<file path="config.mk">
export PLATFORM = ihp-sg13g2
export DESIGN_NAME = edge_window_generator
export DESIGN_NICKNAME = d
export VERILOG_FILES = /design/src/rtl/edge_window_generator.sv
export SDC_FILE = /design/constraint.sdc
export NUM_CORES = 1
export LEC_CHECK = 0
export BUFFER_PORTS_ARGS = -buffer_cell sg13g2_buf_2
export CORE_ASPECT_RATIO = 0.9
export CORE_MARGIN = 17
export CORE_UTILIZATION = 35
export DETAILED_ROUTE_END_ITERATION = 8
export PLACE_DENSITY = 0.58
export SLEW_MARGIN = 20
export SYNTH_ARGS = -nofsm -noshare
export SYNTH_HDL_FRONTEND = slang
export SYNTH_SLANG_ARGS = --single-unit
</file>
<file path="constraint.sdc">
create_clock -name clk -period 1.2 [get_ports clk]
set_clock_uncertainty 0.2 [all_clocks]
set_input_delay 0.12 -clock clk [delete_from_list [all_inputs] [get_ports clk]]
set_output_delay 0.12 -clock clk [all_outputs]
set_load 0.005 [all_outputs]
</file>
<file path="src/rtl/edge_window_generator.sv">
// Raster binary-pixel 3x3 window builder: two line buffers plus a 3-column shift window; window registered 1 cycle after its last pixel.
// No backpressure (pixels accepted whenever in_valid); WINDOW_COORD_EN adds registered centre coordinates out_cx/out_cy.
module edge_window_generator #(
  parameter int IMG_WIDTH  = 8,
  parameter int IMG_HEIGHT = 8
) (
  input  logic       clk,
  input  logic       rst,
  input  logic       in_valid,
  input  logic       in_pixel,
  output logic       out_valid,
  output logic [8:0] neighbors_state,
  output logic       frame_done
`ifdef WINDOW_COORD_EN
  ,
  output logic [$clog2(IMG_WIDTH)-1:0]  out_cx,
  output logic [$clog2(IMG_HEIGHT)-1:0] out_cy
`endif
);

  localparam int CW = $clog2(IMG_WIDTH);
  localparam int RW = $clog2(IMG_HEIGHT);
  localparam logic [CW-1:0] COL_LAST = CW'(IMG_WIDTH - 1);
  localparam logic [RW-1:0] ROW_LAST = RW'(IMG_HEIGHT - 1);

  logic [CW-1:0]        col_q, col_d;
  logic [RW-1:0]        row_q, row_d;
  logic [IMG_WIDTH-1:0] lb1_q, lb1_d, lb2_q, lb2_d;
  logic [2:0]           sh1_q, sh1_d, sh2_q, sh2_d, new_col;
  logic [8:0]           win, ns_q, ns_d;
  logic                 ov_q, ov_d, fd_q, fd_d;
`ifdef WINDOW_COORD_EN
  logic [CW-1:0]        cx_q, cx_d;
  logic [RW-1:0]        cy_q, cy_d;
`endif

  // Columns are packed {top, mid, bottom}; sh1 is the column left of the incoming one, sh2 two left.
  always_comb begin
    col_d   = col_q;
    row_d   = row_q;
    lb1_d   = lb1_q;
    lb2_d   = lb2_q;
    sh1_d   = sh1_q;
    sh2_d   = sh2_q;
    ov_d    = 1'b0;
    fd_d    = 1'b0;
    ns_d    = ns_q;
`ifdef WINDOW_COORD_EN
    cx_d    = cx_q;
    cy_d    = cy_q;
`endif
    new_col = {lb2_q[col_q], lb1_q[col_q], in_pixel};
    win     = {sh1_q[1], sh2_q[1], sh2_q[0], sh1_q[0], new_col[0],
               new_col[1], new_col[2], sh1_q[2], sh2_q[2]};

    if (in_valid) begin
      lb1_d[col_q] = in_pixel;
      lb2_d[col_q] = lb1_q[col_q];
      sh2_d        = sh1_q;
      sh1_d        = new_col;

      if (col_q == COL_LAST) begin
        col_d = '0;
        row_d = (row_q == ROW_LAST) ? '0 : row_q + RW'(1);
      end else begin
        col_d = col_q + CW'(1);
      end

      // Columns 0-1 of each row only prime the shift window, so no window crosses a line boundary.
      if (col_q >= CW'(2) && row_q >= RW'(2)) begin
        ov_d = 1'b1;
        ns_d = win;
`ifdef WINDOW_COORD_EN
        cx_d = col_q - CW'(1);
        cy_d = row_q - RW'(1);
`endif
      end

      fd_d = (col_q == COL_LAST) && (row_q == ROW_LAST);
    end
  end

  always_ff @(posedge clk or negedge rst) begin
    if (!rst) begin
      col_q <= '0;
      row_q <= '0;
      sh1_q <= '0;
      sh2_q <= '0;
      ov_q  <= 1'b0;
      fd_q  <= 1'b0;
      ns_q  <= '0;
`ifdef WINDOW_COORD_EN
      cx_q  <= '0;
      cy_q  <= '0;
`endif
    end else begin
      col_q <= col_d;
      row_q <= row_d;
      sh1_q <= sh1_d;
      sh2_q <= sh2_d;
      ov_q  <= ov_d;
      fd_q  <= fd_d;
      ns_q  <= ns_d;
`ifdef WINDOW_COORD_EN
      cx_q  <= cx_d;
      cy_q  <= cy_d;
`endif
    end
  end

  // Rows 0-1 are rewritten every frame before any window reads them, so no reset is needed.
  always_ff @(posedge clk) begin
    lb1_q <= lb1_d;
    lb2_q <= lb2_d;
  end

  assign out_valid       = ov_q;
  assign neighbors_state = ns_q;
  assign frame_done      = fd_q;
`ifdef WINDOW_COORD_EN
  assign out_cx          = cx_q;
  assign out_cy          = cy_q;
`endif

endmodule
</file>
==> results.py, run 1 <==
metrics = {
    "outcome": {
        "status": "finished, violations left",
        "failing_checks": "negative hold slack",
    },
    "sta": {
        "holdWs_ps": -11.1,
        "maxSlewViolCount": 0,
        "period_share_pct": 96.0,
        "finalWorstSetupSlack_ps": 48.3,
        "hold_viol_final": 1,
        "setup_viol": 0,
        "layout_min_cycle_time_ps": 1150,
        "drv_fanout": 0,
        "fin_setup_tns_ps": 0,
        "fmaxAchievable_mhz": 868,
        "worst_slew_margin_rel_pct": 90.5,
        "worst-slew-pin-transition_ps": 239,
        "unrepaired_setup_endpoints_after_global_routing": "no",
    },
    "clock_network": {
        "tritoncts_clock_tree": "done",
        "clock_buffer_depth": 2,
        "numClockSinks": 39,
        "clk_pin_slew_worst_paths_ps": 40,
        "root_buffer": "buf_4",
        "cts_hold_buffers": 4,
        "cts_buffers": 9,
        "htreeDepth": 3,
        "clk-insertion-delay-late_ps": 220,
        "post_cts.repair.setup_buffers": 0,
    },
    "logic_synthesis": {
        "avgSynthCellArea_um2": 22.4,
        "yosysWarnings": 1,
        "ys_seq_area_share_pct": 59.6,
        "yosysTopAreaCell": "dfrbpq_1",
        "mapped_area_um2": 3210,
        "post_synth_num_cell_types": 26,
        "synth_cells": 143,
        "synth.area.top_cells": "dfrbpq_1 (60%), mux2_1 (15%), nor2_1 (3.2%), a21oi_1 (2.8%), and2_1 (2.3%)",
        "post-synth-top-area-fraction_pct": 59.6,
        "synth.ff_latch_count": 39,
    },
    "pwr": {
        "power-per-cell-area_nw_per_um2": 1260,
        "power.leakage_nw": 333,
        "worst_ir_drop_vdd_v": 0.00800,
    },
    "final_layout": {
        "insertedDiodeCount": 0,
        "final_net_count": 202,
        "layout-drive-gt1-share_pct": 17.3,
        "syn2layout_area_growth_pct": 14.0,
    },
    "setup_path": {
        "worst-endpoint-required_ps": 1110,
        "worstPathArrival_ps": 1060,
        "critical_path_peak_fanout": 8,
        "worst_setup_path_type": "register to register",
        "crit_path_end_kind": "register",
        "worstSetupStartpointType": "register",
    },
    "routing": {
        "route.detailed.drc": 0,
        "wl_per_cell_um": 23.4,
        "wl_metal4_um": 36,
        "dr.first_iter.drc_count": 80,
        "avgViaCountPerCell": 5.81,
        "routed-via-count": 1145,
        "metal3_length_um": 2210,
        "postRouteWirelength_um": 4620,
        "first_pass_iters": 4,
        "wl_metal2_um": 2370,
        "ant_nets": 0,
    },
    "floorplan": {
        "die_x_um": 135,
        "coreArea_um2": 8720,
        "floorplan.die_area_um2": 16800,
        "placement_rows": 23,
        "well_tap_count": 0,
        "fp.dieH_um": 125,
        "initial_core_util_pct": 36.8,
        "ios": 15,
    },
    "global_route": {
        "number_of_global_route_vias_before_repair": 1257,
        "global_route.overflow_total": 0,
        "first_pass_grt_wire_length_um": 7670,
        "global_route.usage.total_pct": 4.24,
        "grt_antenna_before_repair": 0,
        "maximum_number_of_pins_on_one_net_before_global_route_repair": 9,
    },
    "place": {
        "place_hpwl_um": 3480,
        "port_buffers": 14,
        "post-place-ws_ps": 9.08,
        "place.gp.congestion": 0.436,
    },
    "flow_run": {
        "maxCapViolations": 0,
    },
    "min_path": {
        "holdCritPathClass": "primary input to register",
    },
}
-- synth_stat cells --
cell type and number:
a21oi_1 10, a221oi_1 1, a22oi_1 4, and2_1 8
buf_1 1, buf_16 1, buf_4 1, buf_8 3
dfrbpq_1 39, inv_1 7, inv_2 1, mux2_1 27
mux2_2 1, mux4_1 1, nand2_1 4, nand2_2 1
nand2b_1 3, nand3_1 2, nor2_1 14, nor2_2 1
nor2b_1 2, o21ai_1 4, or2_2 1, tiehi 1
xnor2_1 3, xor2_1 2
-- metrics by stage --
stage	cells	power, mW	area, um^2	hold slack (ps)	util (%)
2_1_floorplan	158	3.73	3310	17.0	-
3_3_place_gp	183	4.02	3450	80.8	39.5
3_5_place_dp	183	4.05	3450	87.0	39.5
4_1_cts	197	4.64	3650	-18.3	41.8
5_1_grt	197	4.89	3650	-11.1	41.9
6_report	197	4.60	3650	-11.1	41.9
-- final timing paths --
kind	start	endpoint	slack, ps	cells after the start
setup reg to reg	col_q[1]	row_q[2]	50	5
hold / removal	in_valid	col_q[1]	-10	3
hold reg to reg	row_q[2]	frame_done	100	2
setup / recovery	col_q[1]	row_q[2]	50	5
min in group asynchronous	rst	sh2_q[0]	280	2
max in group asynchronous	rst	neighbors_state[4]	210	3
-- registers in the layout, indices dropped and copies added (netlist names) --
signal	flops
col_q	3
row_q	3
sh2_q	3
neighbors_state	9
out_valid	1
lb1_q	8
sh1_q	3
frame_done	1
lb2_q	8
-- placed cells by master, fill, tap and decap left out, drive strengths merged --
cell / instances
or2: 1
a22oi: 4
xnor2: 3
dlygate4sd3: 4
nor2b: 2
o21ai: 4
dfrbpq: 39
buf: 40
inv: 9
tiehi: 16
xor2: 2
mux2: 28
a221oi: 1
nand2: 5
and2: 8
nor2: 15
nand3: 2
mux4: 1
nand2b: 3
a21oi: 10
-- final cells by class --
cell class	instances	area (um^2)
flip-flops and latches	39	1920
clock buffers	9	131
clock inverters	1	5.44
inverters	8	45.4
tie cells	16	116
multi-input cells	89	1100
fillers	535	5070
repair buffers	35	336
-- cell families (layout without fill, tap and decap cells) --
logic type | Yosys count | in the layout | synth area share (%)
compound gates | 19 | 19 | 5.77
buf+inv | 14 | 53 | 5.72
mux | 29 | 29 | 17.1
flops | 39 | 39 | 59.6
simple gates | 36 | 36 | 9.34
xor+xnor | 5 | 5 | 2.26
other cells | 1 | 16 | 0.226
-- layer usage --
metal	vias to the layer above	part of all wire (%)	global-route usage (%)
Metal4	0	0.78	0
Metal2	530	51	10.0
Metal5	-	0	0
Metal1	607	-	-
Metal3	8	48	7.22
-- power by group --
group | internal [mW] | switching [mW] | total (mW)
combinational | 0.731 | 0.512 | 1.24
sequential | 2.56 | 0.251 | 2.81
clock | 0.277 | 0.275 | 0.552
-- repair_timing --
| action | 4_1_cts | 5_1_grt |
|---|---|---|
| endpoints found under the hold margin | 9 | 1 |
| setup endpoints to repair | 0 | 20 |
| resized for setup | 0 | 4 |
-- worst max-delay path: stages, from the launching register on --
cell and delay [ps]:
dfrbpq_2 230, buf_1 110, nand2_1 80, nor2_2 120
nand3_1 170, xnor2_1 120
(Power assumes the default switching activity.)
==> run 2, diff against run 1 <==
--- a/config.mk
+++ b/config.mk
@@ -6,11 +6,12 @@
 export NUM_CORES = 1
 export LEC_CHECK = 0
 export BUFFER_PORTS_ARGS = -buffer_cell sg13g2_buf_2
+export CAP_MARGIN = 40
 export CORE_ASPECT_RATIO = 0.9
 export CORE_MARGIN = 17
 export CORE_UTILIZATION = 35
 export DETAILED_ROUTE_END_ITERATION = 8
-export PLACE_DENSITY = 0.58
+export PLACE_DENSITY = 0.56
 export SLEW_MARGIN = 20
 export SYNTH_ARGS = -nofsm -noshare
 export SYNTH_HDL_FRONTEND = slang
==> constraint.sdc (replaced) <==
create_clock -name clk -period 1.24 [get_ports clk]
set_clock_uncertainty 0.2 [all_clocks]
set_input_delay 0.124 -clock clk [delete_from_list [all_inputs] [get_ports clk]]
set_output_delay 0.124 -clock clk [all_outputs]
set_load 0.005 [all_outputs]
==> run 2 against run 1 <==
  * The run now ends clean
  * Critical path depth did not move
  * Via count fell by 2.1%
  * Flip-flop and latch count did not move
  * Count of clock-buffer cells in the layout did not move
  * Clock power fell by 2%
  * Total power fell by 3.3%
  * Non-clock buffer count rose by 1
  * Design area rose by 0.30%
  * Critical endpoint is now lb1_q[6]
  * Largest power group unchanged
==> results.py, run 2 (same netlist as run 1, synthesis figures left out) <==
metrics = {
    "floorplan": {
        "ios": 15,
        "coreArea_um2": 8720,
        "die_x_um": 135,
        "placement_rows": 23,
        "fp.dieH_um": 125,
        "initial_core_util_pct": 36.8,
        "floorplan.die_area_um2": 16800,
        "well_tap_count": 0,
    },
    "global_route": {
        "number_of_global_route_vias_before_repair": 1177,
        "grt_antenna_before_repair": 0,
        "global_route.usage.total_pct": 4.16,
        "first_pass_grt_wire_length_um": 7480,
        "grt-busiest-layer": "Metal2",
        "maximum_number_of_pins_on_one_net_before_global_route_repair": 9,
        "gr-usage-metal2_pct": 9.81,
        "global_route.overflow_total": 0,
        "metal3_track_demand_over_resource_pct": 7.09,
        "use_metal4_pct": 0,
    },
    "place": {
        "dpl-instance-area_um2": 3420,
        "post-place-ws_ps": -9.47,
        "port_buffers": 14,
        "place.gp.congestion": 0.436,
        "place_hpwl_um": 3380,
        "number_of_cells_in_the_design_after_placement": 181,
    },
    "setup_path": {
        "crit_path_end_kind": "register",
        "worst_setup_path_type": "primary input to register",
        "critical_path.slowest_cell": "dlygate4sd3_1",
        "rr_worst_depth": 6,
        "worstSetupStartpointType": "primary input",
        "critical_path_depth": 5,
        "critical_path_peak_fanout": 6,
        "worstPathArrival_ps": 1110,
        "worstSetupStartpoint": "in_valid",
        "crit_buf_inv": 2,
        "critical-path-top-delay-family": "buffers and inverters",
        "worstPathCellList": "dlygate4sd3_1, buf_2, nand2_1, nor2_1, mux2_1",
        "reg2reg_to": "lb2_q[1]",
        "worst-endpoint-required_ps": 1150,
        "worst_r2r_startpoint": "col_q[1]",
        "timing.critical_path.to": "lb1_q[6]",
        "timing.critical_path.slowest_cell_delay_ps": 340,
        "setup.reg_to_reg.worst_slack_ps": 70,
    },
    "min_path": {
        "holdCritPathClass": "register to register",
        "worst_hold_startpoint": "row_q[0]",
    },
    "sta": {
        "hold_viol_final": 0,
        "fin_setup_tns_ps": 0,
        "holdWs_ps": 93.0,
        "layout_min_cycle_time_ps": 1200,
        "drv_fanout": 0,
        "fmaxAchievable_mhz": 834,
        "setup_viol": 0,
        "period_share_pct": 96.7,
        "worst-slew-pin-transition_ps": 215,
        "finalWorstSetupSlack_ps": 40.6,
        "maxSlewViolCount": 0,
        "worst_slew_margin_rel_pct": 91.4,
    },
    "routing": {
        "dr.first_iter.drc_count": 71,
        "ant_nets": 0,
        "routed-via-count": 1121,
        "first_pass_iters": 3,
        "postRouteWirelength_um": 4610,
        "route.detailed.drc": 0,
        "avgViaCountPerCell": 5.66,
        "wl_per_cell_um": 23.3,
    },
    "clock_network": {
        "cts_buffers": 9,
        "clk-insertion-delay-late_ps": 230,
        "clk_pin_slew_worst_paths_ps": 40,
        "htreeDepth": 3,
        "clock_buffer_depth": 2,
        "tritoncts_clock_tree": "done",
        "root_buffer": "buf_4",
        "numClockSinks": 39,
    },
    "pwr": {
        "p_total_mw": 4.45,
        "worst_ir_drop_vdd_v": 0.00936,
        "power-per-cell-area_nw_per_um2": 1210,
        "power.leakage_nw": 334,
    },
    "final_layout": {
        "multiInputGateArea_um2": 1120,
        "layout-drive-gt1-share_pct": 20.7,
        "final.fill_count": 534,
        "final-instance-count-excl-fill": 198,
        "final_cell_mix": "dfrbpq_1 (36), mux2_1 (27), buf_2 (18), tiehi (16), buf_1 (14)",
        "final_design_area_no_fill_um2": 3670,
        "sequential_cell_area_um2": 1920,
        "final_net_count": 203,
        "core_utilization_of_the_finished_layout_pct": 42.0,
        "most_common_library_cell_in_the_layout_ignoring_fill_and_taps": "dfrbpq_1",
        "largest_register_ff_count": 9,
        "syn2layout_area_growth_pct": 14.3,
        "insertedDiodeCount": 0,
    },
    "flow_run": {
        "maxCapViolations": 0,
    },
    "outcome": {
        "status": "complete, no violations",
    },
}
-- run 2: changes by cell type in the layout (fill, tap and decap cells not counted) --
cell           change
nor2_1             -3
nor2_2             +3
buf_2              +2
buf_4              +1
buf_8              -1
dlygate4sd3_1      -1
inv_1              -1
inv_2              +1
nand2b_1           -1
nand2b_2           +1
-- run 2: cell type report --
class / instances / share of cell area, %
timing repair buffer: 36 / 8.96
multi-input combinational: 89 / 30.6
tie: 16 / 3.17
clock inverter: 1 / 0.149
sequential: 39 / 52.3
inverter: 8 / 1.29
clock buffer: 9 / 3.56
-- run 2: worst min-delay path by stage --
stage          depth (start not counted)        to  slack, ps
6_report                               1  row_q[0]         90
3_5_place_dp                           1  row_q[0]         80
3_3_place_gp                           1  row_q[0]         80
2_1_floorplan                          0  col_q[0]         20
4_1_cts                                1  row_q[0]         90
5_1_grt                                1  row_q[0]        100
-- run 2: where the power goes --
part           switching [mW]  internal, mW
Sequential              0.234          2.47
Clock                   0.273         0.268
Combinational           0.516         0.686
-- run 2: timing repair --
item,in CTS,in global routing
pin swaps,0,1
endpoints found under the hold margin,10,0
endpoints found under the setup margin,5,24
setup buffers,0,4
hold buffers,3,0
resized for setup,2,9
-- run 2: layer usage --
metal   routed length, um  vias to the layer above
Metal2               2440                      488
Metal1                  -                      611
Metal5                  0                        -
Metal4                105                        0
Metal3               2060                       22
==> run 3, diff against run 2 <==
--- a/config.mk
+++ b/config.mk
@@ -5,13 +5,15 @@
 export SDC_FILE = /design/constraint.sdc
 export NUM_CORES = 1
 export LEC_CHECK = 0
+export ABC_CLOCK_PERIOD_IN_PS = 1000
 export BUFFER_PORTS_ARGS = -buffer_cell sg13g2_buf_2
 export CAP_MARGIN = 40
 export CORE_ASPECT_RATIO = 0.9
 export CORE_MARGIN = 17
 export CORE_UTILIZATION = 35
 export DETAILED_ROUTE_END_ITERATION = 8
-export PLACE_DENSITY = 0.56
+export GPL_ROUTABILITY_DRIVEN = 0
+export PLACE_DENSITY = 0.58
 export SLEW_MARGIN = 20
 export SYNTH_ARGS = -nofsm -noshare
 export SYNTH_HDL_FRONTEND = slang
==> constraint.sdc (replaced) <==
create_clock -name clk -period 1 [get_ports clk]
set_clock_uncertainty 0.2 [all_clocks]
set_input_delay 0.1 -clock clk [delete_from_list [all_inputs] [get_ports clk]]
set_output_delay 0.1 -clock clk [all_outputs]
set_load 0.005 [all_outputs]
==> run 3 against run 2 <==
  * The flow now finishes with violations (negative hold slack, negative setup slack)
  * Design area up 8.7%
  * Flip-flop and latch count unchanged
  * Cell count up 14%
  * Sequential power up 24%
  * Global-route usage up 0.25 points
  * Via count up 7.2%
  * Non-clock buffer count up 22
  * Die area unchanged
  * Total power up 34%
  * Utilization up 3.6 points
==> results.py, run 3 (same netlist as run 1, synthesis figures left out) <==
metrics = {
    "place": {
        "post-place-ws_ps": -150,
        "port_buffers": 14,
        "place_hpwl_um": 3630,
    },
    "floorplan": {
        "placement_rows": 23,
        "die_x_um": 135,
        "fp.dieH_um": 125,
        "well_tap_count": 0,
        "ios": 15,
        "coreArea_um2": 8720,
        "initial_core_util_pct": 36.8,
        "floorplan.die_area_um2": 16800,
    },
    "final_layout": {
        "layout-drive-gt1-share_pct": 28.0,
        "largest_register_ff_count": 9,
        "final_net_count": 225,
        "final.fill_count": 509,
        "syn2layout_area_growth_pct": 24.2,
        "core_utilization_of_the_finished_layout_pct": 45.7,
        "final_cell_mix": "dfrbpq_1 (36), buf_1 (30), mux2_1 (27), buf_2 (26), tiehi (16)",
        "most_common_library_cell_in_the_layout_ignoring_fill_and_taps": "dfrbpq_1",
        "insertedDiodeCount": 0,
    },
    "routing": {
        "wl_metal2_um": 2720,
        "avgViaCountPerCell": 5.34,
        "route.detailed.drc": 0,
        "ant_nets": 0,
        "dr.first_iter.drc_count": 59,
        "postRouteWirelength_um": 5010,
        "first_pass_iters": 4,
        "wl_per_cell_um": 22.3,
        "routed-via-count": 1202,
        "metal3_length_um": 2250,
        "wl_metal4_um": 38,
    },
    "sta": {
        "hold_viol_final": 1,
        "maxSlewViolCount": 0,
        "finalWorstSetupSlack_ps": -105,
        "worst_slew_margin_rel_pct": 92.8,
        "unrepaired_setup_endpoints_after_global_routing": "yes",
        "setup_viol": 29,
        "fmaxAchievable_mhz": 905,
        "layout_min_cycle_time_ps": 1110,
        "drv_fanout": 0,
        "worst-slew-pin-transition_ps": 181,
        "period_share_pct": 111,
        "holdWs_ps": -3.87,
    },
    "clock_network": {
        "cts_buffers": 9,
        "clk-insertion-delay-late_ps": 230,
        "cts_hold_buffers": 3,
        "htreeDepth": 3,
        "tritoncts_clock_tree": "done",
        "numClockSinks": 39,
        "clock_buffer_depth": 2,
        "root_buffer": "buf_4",
        "clk_pin_slew_worst_paths_ps": 40,
    },
    "pwr": {
        "power_frac_seq_pct": 56.2,
        "switching_share_pct": 23.9,
        "p_int_mw": 4.54,
        "pwr-share-comb_pct": 31.1,
        "power_frac_clock_pct": 12.6,
        "power-per-cell-area_nw_per_um2": 1500,
        "power.net_switching_mw": 1.42,
        "power.leakage_nw": 320,
        "worst_ir_drop_vdd_v": 0.0114,
    },
    "min_path": {
        "holdCritPathClass": "primary input to register",
    },
    "setup_path": {
        "worstSetupStartpointType": "register",
        "worst_setup_path_type": "register to register",
        "crit_path_end_kind": "register",
        "worstPathArrival_ps": 1010,
        "critical_path_peak_fanout": 8,
        "worst-endpoint-required_ps": 910,
    },
    "flow_run": {
        "maxCapViolations": 0,
    },
    "global_route": {
        "grt_antenna_before_repair": 0,
        "global_route.overflow_total": 0,
        "number_of_global_route_vias_before_repair": 1318,
        "global_route.usage.total_pct": 4.42,
        "maximum_number_of_pins_on_one_net_before_global_route_repair": 9,
        "first_pass_grt_wire_length_um": 8050,
    },
    "outcome": {
        "status": "finished, violations left",
        "failing_checks": "negative hold slack, negative setup slack",
    },
}
[run 3: changes by cell type in the layout (fill, tap and decap cells not counted)]
| cell | previous run | this run |
|---|---|---|
| nor2_2 | 4 | 8 |
| nand2_1 | 4 | 1 |
| nand2_2 | 1 | 4 |
| inv_2 | 2 | 1 |
| buf_1 | 14 | 30 |
| inv_8 | 0 | 1 |
| buf_8 | 0 | 3 |
| a21oi_1 | 10 | 6 |
| buf_2 | 18 | 26 |
| nor2_1 | 11 | 7 |
| a21oi_2 | 0 | 4 |
[run 3: final cells by class]
type	count	area, um^2	share of cell area, %
Clock buffer	14	167	4.19
Timing Repair Buffer	58	552	13.8
Inverter	8	58.1	1.46
Clock inverter	1	5.44	0.137
Multi-Input combinational cell	89	1170	29.3
Tie cell	16	116	2.92
Sequential cell	39	1920	48.1
[run 3: metal layers]
metal	GRT usage, %	share of wire (%)
Metal2	10.8	54
Metal4	0	0.76
Metal5	0	0
Metal3	7.24	45
[run 3: worst max-delay path: stages, from the launching register on]
cell and delay, ps:
dfrbpq_2 250, buf_2 100, and2_1 100, a21oi_2 30
mux4_1 220, a21oi_1 80
[run 3: per-stage QoR]
stage	total power [mW]	setup TNS [ps]	hold slack, ps	cells	cell area (um^2)
finish	5.96	-1770	-3.87	225	3980
global route	6.30	-3530	-1.66	225	3980
CTS	5.93	-1980	-14.2	223	3940
detailed placement	5.06	-3170	86.9	201	3630
global placement	5.00	-3010	77.8	201	3630
floorplan	4.53	-512	-2.99	158	3350
[run 3: final timing paths]
| check | start | end | slack, ps | cells past startpoint |
|---|---|---|---|---|
| worst min-delay path | in_valid | col_q[2] | -4 | 4 |
| worst max register to register | col_q[0] | sh1_q[2] | -110 | 5 |
| min in group asynchronous | rst | sh1_q[0] | 260 | 2 |
| max in group asynchronous | rst | col_q[1] | 130 | 3 |
| worst max-delay path | col_q[0] | sh1_q[2] | -110 | 5 |
| worst min register to register | row_q[0] | row_q[0] | 110 | 1 |
[run 3: what timing repair did]
| item | CTS | global route |
|---|---|---|
| setup endpoints to repair | 32 | 33 |
| pin swaps | 6 | 2 |
| resized for setup | 12 | 5 |
| setup buffers | 4 | 2 |
| endpoints found under the hold margin | 9 | 1 |
[run 3: power groups by stage]
stage	Clock [mW]	Combinational, mW	Sequential [mW]
floorplan	0	1.24	3.29
global route	0.842	2.05	3.41
global placement	0	1.65	3.35
detailed placement	0	1.68	3.37
finish	0.752	1.85	3.35
CTS	0.774	1.80	3.35
